**src/rtl/half_adder_if.sv**
```systemverilog
// Operand/result bundle for half_adder: operand bits and controls in,
// combinational and registered results plus the carry-event count out.
`timescale 1ns/1ps
interface half_adder_if #(
  parameter int CNT_W = 8
);
  logic             a;
  logic             b;
  logic             in_valid;
  logic             clr_cnt;
  logic             sum;
  logic             carry;
  logic             sum_q;
  logic             carry_q;
  logic             out_valid;
  logic [CNT_W-1:0] carry_cnt;

  modport master (
    output a, b, in_valid, clr_cnt,
    input  sum, carry, sum_q, carry_q, out_valid, carry_cnt
  );

  modport slave (
    input  a, b, in_valid, clr_cnt,
    output sum, carry, sum_q, carry_q, out_valid, carry_cnt
  );
endinterface

```
**src/rtl/half_adder.sv**
```systemverilog
// Half adder with a combinational result, a one-cycle registered result
// qualified by in_valid, and a saturating counter of accepted carry events.
`timescale 1ns/1ps
module half_adder #(
  parameter int CNT_W = 8
) (
  input  logic      clk,
  input  logic      rst_n,
  half_adder_if.slave bus
);

  logic             sum_q_reg;
  logic             carry_q_reg;
  logic             out_valid_reg;
  logic [CNT_W-1:0] carry_cnt_reg;
  logic [CNT_W-1:0] carry_cnt_next;

  // Combinational path is deliberately outside reset and in_valid.
  assign bus.sum   = bus.a ^ bus.b;
  assign bus.carry = bus.a & bus.b;

  // Clear wins over a simultaneous increment; all-ones is the saturation point.
  always_comb begin
    carry_cnt_next = carry_cnt_reg;
    if (bus.clr_cnt) begin
      carry_cnt_next = '0;
    end else if (bus.in_valid && bus.carry && (carry_cnt_reg != {CNT_W{1'b1}})) begin
      carry_cnt_next = carry_cnt_reg + 1'b1;
    end
  end

  always_ff @(posedge clk or negedge rst_n) begin
    if (!rst_n) begin
      sum_q_reg     <= 1'b0;
      carry_q_reg   <= 1'b0;
      out_valid_reg <= 1'b0;
      carry_cnt_reg <= '0;
    end else begin
      out_valid_reg <= bus.in_valid;
      carry_cnt_reg <= carry_cnt_next;
      if (bus.in_valid) begin
        sum_q_reg   <= bus.sum;
        carry_q_reg <= bus.carry;
      end
    end
  end

  assign bus.sum_q     = sum_q_reg;
  assign bus.carry_q   = carry_q_reg;
  assign bus.out_valid = out_valid_reg;
  assign bus.carry_cnt = carry_cnt_reg;

endmodule

```
**src/flat_wrapper.sv**
```systemverilog
// flat-port wrapper written by rule: the top's interface ports become plain ports
module half_adder_flat 
#(
  parameter int CNT_W = 8
)
  (clk, rst_n, bus_a, bus_b, bus_in_valid, bus_clr_cnt, bus_sum, bus_carry, bus_sum_q, bus_carry_q, bus_out_valid, bus_carry_cnt);
  half_adder_if #(.CNT_W(CNT_W)) bus_i ();
  input  logic clk;
  input  logic rst_n;
  input wire logic [$bits(bus_i.a)-1:0] bus_a;
  input wire logic [$bits(bus_i.b)-1:0] bus_b;
  input wire logic [$bits(bus_i.in_valid)-1:0] bus_in_valid;
  input wire logic [$bits(bus_i.clr_cnt)-1:0] bus_clr_cnt;
  output wire logic [$bits(bus_i.sum)-1:0] bus_sum;
  output wire logic [$bits(bus_i.carry)-1:0] bus_carry;
  output wire logic [$bits(bus_i.sum_q)-1:0] bus_sum_q;
  output wire logic [$bits(bus_i.carry_q)-1:0] bus_carry_q;
  output wire logic [$bits(bus_i.out_valid)-1:0] bus_out_valid;
  output wire logic [$bits(bus_i.carry_cnt)-1:0] bus_carry_cnt;
  assign bus_i.a = bus_a;
  assign bus_i.b = bus_b;
  assign bus_i.in_valid = bus_in_valid;
  assign bus_i.clr_cnt = bus_clr_cnt;
  assign bus_sum = bus_i.sum;
  assign bus_carry = bus_i.carry;
  assign bus_sum_q = bus_i.sum_q;
  assign bus_carry_q = bus_i.carry_q;
  assign bus_out_valid = bus_i.out_valid;
  assign bus_carry_cnt = bus_i.carry_cnt;
  half_adder #(.CNT_W(CNT_W)) u_core (.clk(clk), .rst_n(rst_n), .bus(bus_i));
endmodule
```
**config.mk**
```make
export PLATFORM = asap7
export DESIGN_NAME = half_adder_flat
export DESIGN_NICKNAME = d
export VERILOG_FILES = /design/src/rtl/half_adder_if.sv /design/src/rtl/half_adder.sv /design/src/flat_wrapper.sv
export SDC_FILE = /design/constraint.sdc
export NUM_CORES = 1
export LEC_CHECK = 0
export BUFFER_PORTS_ARGS = -buffer_cell BUFx2_ASAP7_75t_R
export CORE_MARGIN = 1.2
export CORE_UTILIZATION = 30
export CORNER = WC
export CTS_BUF_LIST = BUFx8_ASAP7_75t_R
export CTS_CLUSTER_SIZE = 12
export DETAILED_ROUTE_END_ITERATION = 8
export GPL_ROUTABILITY_DRIVEN = 0
export PLACE_DENSITY = 0.49
export SLEW_MARGIN = 40
export SYNTH_ARGS = -nofsm -noshare
export SYNTH_HDL_FRONTEND = slang
export SYNTH_SLANG_ARGS = --single-unit
```
**constraint.sdc**
```tcl
# times in ps, capacitances in fF
create_clock -name clk -period 510 [get_ports clk]
set_input_delay 153 -clock clk [delete_from_list [all_inputs] [get_ports clk]]
set_output_delay 153 -clock clk [all_outputs]
set_load 2 [all_outputs]
```
# Word-level counts from Yosys, hierarchy flattened
# Cells that the tools add are included.
# word_totals
ff_bits	11
in_bits	6
# op_classes
bitwise_logic	2
eq_ne	1
n_reduce_logical	3
n_addsub	1
mux	2
# op_table
op	n
$mux W8	2
$add A8 B1 Y8 const B	1
$ne A8 B8 Y1 const B	1
$logic_and A1 B1 Y1	2
$reduce_bool A2 Y1	1
$and A1 B1 Y1	1
$xor A1 B1 Y1	1

# Longest topological paths before layout
# Gate-level depths: netlist of run 1.
# logic_depth
ltp_word	5
ltp_mapped	4

# Worst setup path before layout of run 1
# Ideal clock, no wire load.
# synth_timing
path_kind	reg2reg
start	register u_core.carry_cnt_reg[0], in the netlist u_core.bus.carry_cnt[0]
end	register u_core.carry_cnt_reg[7], in the netlist u_core.bus.carry_cnt[7]
arrival_time_ps	330.6
stages_incl_launch_ff	5
t_required_ps	472.6
n_path_buf	0
slack_ps	142.0
path_cell_list	DFFASRHQNx1 OR3x1 OR4x1 OR3x1 AOI21x1
# synth_via
elab_chain_len	3
# synth_lines
item	line	source
from (decl)	half_adder.sv:15	logic [CNT_W-1:0] carry_cnt_reg;
from (signal assigned)	half_adder.sv:40	carry_cnt_reg <= carry_cnt_next;
$add A8 B1 Y8 or $ne A8 B8 Y1 (tied branches)	half_adder.sv:28, half_adder.sv:27	
$mux W8 or $logic_and A1 B1 Y1 (tied branches)	half_adder.sv:27	end else if (bus.in_valid && bus.carry && (carry_cnt_reg != {CNT_W{1'b1}})) begin
$mux W8 or $reduce_bool A2 Y1 (tied branches)	-	
# Parallel ways exist; a longest one is shown, timed or not. The select of a mux whose other input is x is not followed.
# A chain may end at the register's enable or synchronous reset.

# Final worst setup path of run 1
# layout_timing
start	input bus_b
end	output bus_sum
# layout_via
elab_chain_len	1
# layout_lines
item	line	source
from (decl)	flat_wrapper.sv:11	input wire logic [$bits(bus_i.b)-1:0] bus_b;
$xor A1 B1 Y1	half_adder.sv:19	assign bus.sum = bus.a ^ bus.b;
to (decl)	flat_wrapper.sv:14	output wire logic [$bits(bus_i.sum)-1:0] bus_sum;
# Every way passes these cells.

==> key figures, run 1 <==
Run status
  – Status: finished clean

Detailed routing
  – Vias/cell: 4.68
  – Initial DRC Count: 5
  – M2 WL: 54 um
  – ANT nets after route: 0
  – M4 wire len: 13 um
  – Initial DRT Pass Iterations: 2
  – Via count: 608
  – Total wire length: 149 um
  – M3 WL: 65 um
  – # DRC: 0
  – Wire per inst: 1.15 um

Power
  – Power density over the cells: 3520 mW/mm^2
  – P_sw: 10.7 uW
  – Int Pwr: 31.2 uW
  – Power share of the combinational group: 13.2%
  – Flop pwr share: 32.2%
  – Leak: 124 nW
  – Sw frac: 25.5%
  – Clock power share: 54.6%
  – Maximum VDD drop: 0.00185 V

Clock network
  – Clock latency on the worst-skew pair: 60 ps
  – Clock transition at path regs: 17 ps
  – CTS H-tree lvls: 1
  – CTS tree: built
  – Post-CTS Repair Setup Buffers: 0
  – Clock sink count: 11
  – CTS Buf Count: 3
  – CTS-repair resized insts: 0
  – Clock tree buffer depth: 2
  – Root buffer cell: BUFx8
  – Cts hold-fix bufs: 0

Timing
  – Final Critical Period: 429 ps
  – Max-slew headroom: 71.8%
  – Setup TNS Final: 0 ps
  – Period Utilization, post-route: 84.1%
  – Clk_skew: 1.55 ps
  – Setup violators final: 0
  – Fmax: 2330 MHz
  – Final hold vios: 0
  – Slew Viols, Final: 0
  – RSZ-0062 raised after global routing: no
  – Worst Max-Slew Pin Slew: 90.3 ps

Yosys
  – Yosys top cell area share: 48.5%
  – Synthesized area: 8.60 um^2
  – Post-synth top area cell: DFFASRHQNx1
  – Post-synth ARST share: 100%
  – Top cells by area, synth: DFFASRHQNx1 (48%), INVx1 (7.1%), OR4x1 (5.9%), OAI21x1 (5.4%), OA21x2 (3.6%)
  – Most common cell in the netlist: INVx1
  – Cell variety after synth: 20
  – Seq/Total Area, Yosys: 48.5%
  – Ys flop type: DFFASRHQNx1
  – Synth Instances: 61
  – Synth warn: 1
  – FF+latch count, synth: 11
  – Top post-synthesis cells by count: INVx1 (14), DFFASRHQNx1 (11), OR4x1 (5)
  – Mean Syn Cell Area: 0.141 um^2

Finish
  – Final #Nets: 99
  – Fraction of layout cells with a size suffix above 1: 35.9%
  – Synth-to-Final Area Change: 38.8%
  – Post-Layout Inst Area: 11.9 um^2
  – # diodes: 0
  – Largest register FFs: 8

Placement
  – DP Area: 11.4 um^2
  – I/O Buffers: 18
  – Hpwl dp: 123 um

GRT
  – Vias in the first global route: 583
  – Congestion Overflow GR: 0
  – Largest net degree at the start of global routing: 12
  – GRT Total Usage: 3.34%
  – First-pass GRT wire length: 245 um

Floorplanning
  – CORE AREA: 27.1 um^2
  – Initial Util: 31.7%
  – Row count: 19
  – IO Pins: 19
  – Die Wd: 7.75 um
  – Total die area: 60.1 um^2
  – DIE HEIGHT: 7.75 um

Worst setup path
  – CP endpoint kind: output port
  – WP data arrival: 276 ps
  – Critical path peak fanout: 4
  – Crit-path leading delay family: buffers and inverters
  – Setup slack, reg-to-reg: 128 ps
  – Critical Path RT: 357 ps
  – Critical path startpoint category: input pin
  – Crit path largest cell delay: 56 ps
  – Crit-path cells: BUFx2 > XOR2x2 > BUFx2
  – Worst Path Buf+Inv: 2
  – Most Frequent Cell on Critical Path: BUFx2
  – Worst path slowest cell: XOR2x2
  – Critical path class: input pin to output port

Hold path
  – Worst hold path class: flip-flop to flip-flop

Flow run
  – Max-cap violations: 0
power groups by stage:
stage,registers (mW),logic [mW],clock network (mW)
final,0.0135,0.00554,0.0230
after global routing,0.0135,0.00596,0.0240
after floorplan,0.0137,0.00306,0
after detailed placement,0.0138,0.00562,0
after CTS,0.0135,0.00564,0.0233
after global placement,0.0138,0.00562,0
placed cells by master (no fill, tap or decap), types with 3 or more instances in the layout:
cell         synthesis  final
OA21x2               3      3
DFFASRHQNx1         11     11
BUFx8                0      3
AND3x1               3      3
TIEHIx1              1     11
BUFx2                0     18
OR3x1                3      3
NOR2x1               3      3
OAI21x1              4      4
OR4x1                5      5
INVx1               14     15
worst reg2reg max path: stages (launching register included):
cell	delay (ps)
DFFASRHQNx1	121
OR3x1	67
OR4x1	88
OR3x1	56
AOI21x1	18
path summary, 6_finish.rpt:
kind                                               from                       to  cells past startpoint
worst max-delay path                              bus_b                  bus_sum                      3
worst min-delay path            u_core.bus.carry_cnt[7]  u_core.bus.carry_cnt[7]                      1
worst max register to register  u_core.bus.carry_cnt[0]  u_core.bus.carry_cnt[7]                      4
worst min register to register  u_core.bus.carry_cnt[7]  u_core.bus.carry_cnt[7]                      1
max in group asynchronous                         rst_n  u_core.bus.carry_cnt[7]                      1
min in group asynchronous                         rst_n  u_core.bus.carry_cnt[4]                      1
cell families after synthesis:
kind of cell    synth area share, %
other cells                   0.508
simple gates                   23.7
buf+inv                        8.14
xor+xnor                       3.73
flops                          48.5
compound gates                 15.4
stage by stage:
| stage | setup WS [ps] | hold slack (ps) | std cells | utilization (%) | power, mW |
|---|---|---|---|---|---|
| CTS | 80.3 | 91.9 | 130 | 44.0 | 0.0425 |
| global route | 77.0 | 95.8 | 130 | 44.0 | 0.0435 |
| finish | 81.1 | 92.6 | 130 | 44.0 | 0.0420 |
| global placement | 81.3 | 91.2 | 126 | 41.9 | 0.0194 |
| detailed placement | 80.6 | 91.7 | 126 | 41.9 | 0.0194 |
| floorplan | 142 | 84.6 | 71 | - | 0.0168 |
cell type report:
cell class / count / area (um^2)
Clock buffer: 3 / 0.525
Timing Repair Buffer: 18 / 1.31
Tie cell: 11 / 0.481
Multi-Input combinational cell: 34 / 3.69
Inverter: 14 / 0.612
Tap cell: 38 / 1.11
Sequential cell: 11 / 4.17
Clock inverter: 1 / 0.0437
Fill cell: 153 / 15.2
metal layers:
metal  part of all wire [%]  vias to the layer above  GRT usage [%]
M1                        -                      248              -
M2                       36                      306           6.92
M3                       44                       36           5.88
M4                      8.7                       18           1.32
M5                       11                        0           2.49
M6                        0                        0              0
M7                        0                        -              0
(Power assumes the default switching activity.)
==> run 2, diff against run 1 <==
--- a/config.mk
+++ b/config.mk
@@ -13,7 +13,7 @@
 export CTS_CLUSTER_SIZE = 12
 export DETAILED_ROUTE_END_ITERATION = 8
 export GPL_ROUTABILITY_DRIVEN = 0
-export PLACE_DENSITY = 0.49
+export PLACE_DENSITY = 0.51
 export SLEW_MARGIN = 40
 export SYNTH_ARGS = -nofsm -noshare
 export SYNTH_HDL_FRONTEND = slang
==> constraint.sdc (replaced) <==
# times in ps, capacitances in fF
create_clock -name clk -period 390 [get_ports clk]
set_input_delay 117 -clock clk [delete_from_list [all_inputs] [get_ports clk]]
set_output_delay 117 -clock clk [all_outputs]
set_load 2 [all_outputs]
==> run 2 against run 1 <==
Against the previous run:
- routed wire length increased by 15%
- largest power group unchanged
- die area unchanged
- critical path depth unchanged
- power increased by 31%
- clock-buffer cell count unchanged
- largest cell class unchanged
- design area increased by 4.9%
- clock skew decreased by 0.13 ps
- cell count increased by 6.2%
- clock power increased by 30%
==> key figures, run 2 (same netlist as run 1, synthesis figures left out) <==
Run status
  – Status: finished clean

Hold path
  – Worst hold path class: input pin to async pin

Worst setup path
  – Critical path startpoint category: flip-flop
  – Setup crit start: u_core.bus.carry_cnt[5]
  – Critical path peak fanout: 4
  – Worst setup endpoint: bus_carry_cnt[5]
  – Reg-to-reg endpoint: u_core.bus.carry_cnt[7]
  – Critical path class: flip-flop to output port
  – WP data arrival: 261 ps
  – CP endpoint kind: output port
  – Critical Path RT: 273 ps
  – Setup slack, reg-to-reg: 27 ps
  – Origin of the critical flop-to-flop path: u_core.bus.carry_cnt[1]
  – R2r worst-path depth: 4

GRT
  – Vias in the first global route: 697
  – Largest net degree at the start of global routing: 12
  – First-pass GRT wire length: 298 um
  – GRT Total Usage: 4.00%
  – Congestion Overflow GR: 0

Finish
  – Final #Nets: 107
  – Synth-to-Final Area Change: 45.6%
  – Fraction of layout cells with a size suffix above 1: 41.0%
  – # diodes: 0
  – Fill cells: 164
  – Commonest non-fill, non-tap cells in the layout: BUFx2 (26), INVx1 (15), DFFASRHQNx1 (11), TIEHIx1 (11), OR4x1 (5)
  – Most common cell after layout, fill and taps aside: BUFx2
  – Multi-input logic area: 3.69 um^2
  – Largest register FFs: 8
  – Fin util: 46.1%
  – Register area: 4.17 um^2

Power
  – Maximum VDD drop: 0.00273 V
  – Overall Power: 55.1 uW
  – Power density over the cells: 4400 mW/mm^2
  – Leak: 135 nW

Placement
  – I/O Buffers: 18
  – Hpwl dp: 141 um
  – Setup slack after placement: 24.8 ps

Timing
  – Worst Max-Slew Pin Slew: 75.8 ps
  – Max-slew headroom: 76.3%
  – RSZ-0062 raised after global routing: no
  – Final Critical Period: 378 ps
  – Fmax: 2650 MHz
  – Slew Viols, Final: 0
  – Fin worst setup slack: 12.3 ps
  – Period Utilization, post-route: 96.8%
  – Setup violators final: 0
  – Setup TNS Final: 0 ps
  – Final hold vios: 0
  – Clk_skew: 1.42 ps

Floorplanning
  – Die Wd: 7.75 um
  – IO Pins: 19
  – CORE AREA: 27.1 um^2
  – DIE HEIGHT: 7.75 um
  – Initial Util: 31.7%
  – Row count: 19
  – Total die area: 60.1 um^2

Clock network
  – Clock transition at path regs: 17 ps
  – CTS-repair resized insts: 0
  – CTS Buf Count: 3
  – CTS tree: built
  – Cts hold-fix bufs: 0
  – CTS H-tree lvls: 1
  – Clock latency on the worst-skew pair: 60 ps
  – Clock tree buffer depth: 2
  – Root buffer cell: BUFx8
  – Clock sink count: 11
  – Post-CTS Repair Setup Buffers: 0

Detailed routing
  – Initial DRC Count: 11
  – Vias/cell: 5.08
  – Total wire length: 171 um
  – Initial DRT Pass Iterations: 2
  – ANT nets after route: 0
  – Via count: 701
  – Wire per inst: 1.24 um
  – # DRC: 0

Flow run
  – Max-cap violations: 0
-- run 2: per-stage QoR --
| step | instances | area (um^2) | hold WS, ps |
|---|---|---|---|
| 2_1_floorplan | 71 | 9.04 | 84.6 |
| 3_3_place_gp | 134 | 12.0 | 92.1 |
| 3_5_place_dp | 134 | 12.0 | 93.4 |
| 4_1_cts | 138 | 12.5 | 61.0 |
| 5_1_grt | 138 | 12.5 | 61.9 |
| 6_report | 138 | 12.5 | 61.2 |
-- run 2: layer usage --
metal | wire, um | track usage, % | share of wire, % | vias to the layer above
M3 | 73 | 6.89 | 43 | 36
M2 | 69 | 8.69 | 40 | 383
M1 | - | - | - | 264
M4 | 11 | 1.60 | 6.4 | 18
M6 | 0 | 0 | 0 | 0
M7 | 0 | 0 | 0 | -
M5 | 16 | 2.71 | 9.4 | 0
-- run 2: final cells by class --
cell class,instances,area share [%]
Clock buffer,3,4.19
Multi-Input combinational cell,34,29.5
Tie cell,11,3.84
Tap cell,38,8.85
Clock inverter,1,0.349
Timing Repair Buffer,26,15.1
Sequential cell,11,33.3
Inverter,14,4.89
-- run 2: where the power goes --
part           total, mW  switching, mW  internal, mW  leakage, nW
logic            0.00774        0.00448       0.00315          103
registers         0.0175       0.000405        0.0171         21.7
clock network     0.0299        0.00916        0.0207         10.3
total             0.0551         0.0141        0.0410          135
-- run 2: how the worst min path moves through the flow --
stage          depth (start not counted)                      end  slack (ps)                     from
2_1_floorplan                          1  u_core.bus.carry_cnt[7]          85  u_core.bus.carry_cnt[7]
3_3_place_gp                           1  u_core.bus.carry_cnt[7]          92  u_core.bus.carry_cnt[7]
6_report                               1       u_core.bus.carry_q          61                    rst_n
3_5_place_dp                           1  u_core.bus.carry_cnt[7]          93  u_core.bus.carry_cnt[7]
5_1_grt                                1       u_core.bus.carry_q          62                    rst_n
4_1_cts                                1       u_core.bus.carry_q          61                    rst_n
-- run 2: critical path, stage by stage, from the launching register on --
cell and delay [ps]:
DFFASRHQNx1 90, BUFx2 45, INVx1 27, BUFx2 39
==> run 3, diff against run 2 <==
--- a/config.mk
+++ b/config.mk
@@ -13,6 +13,7 @@
 export CTS_CLUSTER_SIZE = 12
 export DETAILED_ROUTE_END_ITERATION = 8
 export GPL_ROUTABILITY_DRIVEN = 0
+export MAX_ROUTING_LAYER = M5
 export PLACE_DENSITY = 0.51
 export SLEW_MARGIN = 40
 export SYNTH_ARGS = -nofsm -noshare
==> run 3 against run 2 <==
Against the previous run:
- design area unchanged
- cell count did not move
- fmax rose by 0.33%
- core utilization unchanged
- critical path type unchanged
- routed wire length decreased by 3.5%
- die area is the same
==> key figures, run 3 (same netlist as run 1, synthesis figures left out) <==
Run status
  – Status: finished clean

GRT
  – Largest net degree at the start of global routing: 12
  – GRT Total Usage: 4.94%
  – Congestion Overflow GR: 0
  – Vias in the first global route: 659
  – First-pass GRT wire length: 283 um

Clock network
  – Clock latency on the worst-skew pair: 60 ps
  – Clock tree buffer depth: 2
  – Cts hold-fix bufs: 0
  – CTS tree: built
  – CTS Buf Count: 3
  – Clock transition at path regs: 17 ps
  – Clock sink count: 11
  – CTS-repair resized insts: 0
  – Root buffer cell: BUFx8
  – CTS H-tree lvls: 1
  – Post-CTS Repair Setup Buffers: 0

Floorplanning
  – IO Pins: 19
  – DIE HEIGHT: 7.75 um
  – Total die area: 60.1 um^2
  – Row count: 19
  – CORE AREA: 27.1 um^2
  – Initial Util: 31.7%
  – Die Wd: 7.75 um

Worst setup path
  – Critical path class: flip-flop to output port
  – Critical Path RT: 273 ps
  – Most Frequent Cell on Critical Path: BUFx2
  – Crit path largest cell delay: 90 ps
  – WP data arrival: 259 ps
  – Worst path slowest cell: DFFASRHQNx1
  – Critical path peak fanout: 4
  – Crit-path cells: BUFx2 > INVx1 > BUFx2
  – Critical path startpoint category: flip-flop
  – CP endpoint kind: output port

Detailed routing
  – Wire per inst: 1.20 um
  – Total wire length: 165 um
  – ANT nets after route: 0
  – Initial DRC Count: 25
  – # DRC: 0
  – Vias/cell: 4.88
  – Via count: 673
  – Initial DRT Pass Iterations: 2

Finish
  – Post-Layout Inst Area: 12.5 um^2
  – Most common cell after layout, fill and taps aside: BUFx2
  – Largest register FFs: 8
  – Fraction of layout cells with a size suffix above 1: 41.0%
  – Fin util: 46.1%
  – Synth-to-Final Area Change: 45.6%
  – Final #Nets: 107
  – Fill cells: 148
  – Commonest non-fill, non-tap cells in the layout: BUFx2 (26), INVx1 (15), DFFASRHQNx1 (11), TIEHIx1 (11), OR4x1 (5)
  – # diodes: 0

Timing
  – Max-slew headroom: 77.0%
  – Setup violators final: 0
  – Clk_skew: 1.54 ps
  – Final hold vios: 0
  – Slew Viols, Final: 0
  – Period Utilization, post-route: 96.5%
  – Setup TNS Final: 0 ps
  – Fin worst setup slack: 13.6 ps
  – RSZ-0062 raised after global routing: no
  – Worst Max-Slew Pin Slew: 73.7 ps
  – Final Critical Period: 376 ps
  – Fmax: 2660 MHz

Placement
  – I/O Buffers: 18
  – Setup slack after placement: 24.6 ps
  – Hpwl dp: 137 um
  – DP Area: 12.0 um^2

Power
  – Maximum VDD drop: 0.00255 V
  – Overall Power: 55.0 uW
  – Leak: 135 nW
  – Power density over the cells: 4400 mW/mm^2

Flow run
  – Max-cap violations: 0

Hold path
  – Worst hold path class: input pin to async pin
## run 3: cell counts in the layout (fill, tap and decap cells not counted)
Identical to the previous run, type by type.
## run 3: final timing paths
| path | from | endpoint | slack, ps | cells past startpoint |
|---|---|---|---|---|
| min in group clk | bus_in_valid | u_core.bus.out_valid | 70 | 1 |
| min reg2reg | u_core.bus.carry_cnt[7] | u_core.bus.carry_cnt[7] | 93 | 1 |
| max in group asynchronous | rst_n | u_core.bus.carry_cnt[6] | 311 | 1 |
| max | u_core.bus.carry_cnt[5] | bus_carry_cnt[5] | 14 | 3 |
| min | rst_n | u_core.bus.carry_q | 60 | 1 |
| max reg2reg | u_core.bus.carry_cnt[1] | u_core.bus.carry_cnt[7] | 28 | 4 |
## run 3: final cells by class
cell class              count  area, um^2  share of cell area [%]
clock buffers               3       0.525                    4.19
clock inverters             1      0.0437                   0.349
inverters                  14       0.612                    4.89
multi-input cells          34        3.69                    29.5
flip-flops and latches     11        4.17                    33.3
well taps                  38        1.11                    8.85
tie cells                  11       0.481                    3.84
repair buffers             26        1.90                    15.1
## run 3: metal layers
layer | wire length [um] | part of all wire [%] | vias up | GRT usage (%)
M6 | 0 | 0 | 0 | -
M2 | 72 | 44 | 358 | 8.63
M4 | 10 | 6.1 | 19 | 1.53
M7 | 0 | 0 | - | -
M5 | 15 | 9.1 | 0 | 2.14
M1 | - | - | 264 | -
M3 | 67 | 41 | 32 | 6.52
## run 3: report_power, final
| group | total, mW | switching, mW | internal (mW) |
|---|---|---|---|
| combinational | 0.00771 | 0.00445 | 0.00315 |
| clock | 0.0298 | 0.00910 | 0.0207 |
| sequential | 0.0175 | 0.000411 | 0.0171 |
| total | 0.0550 | 0.0140 | 0.0409 |
## run 3: critical path: cells and delay by family (launching register included)
| family | cells | cell delay [ps] |
|---|---|---|
| buf+inv | 3 | 110 |
| flops | 1 | 90 |
## run 3: through the flow
step / std cells / hold WS, ps
after floorplan: 71 / 84.6
after global placement: 134 / 92.1
after detailed placement: 134 / 93.6
after CTS: 138 / 60.8
after global routing: 138 / 61.2
final: 138 / 60.4
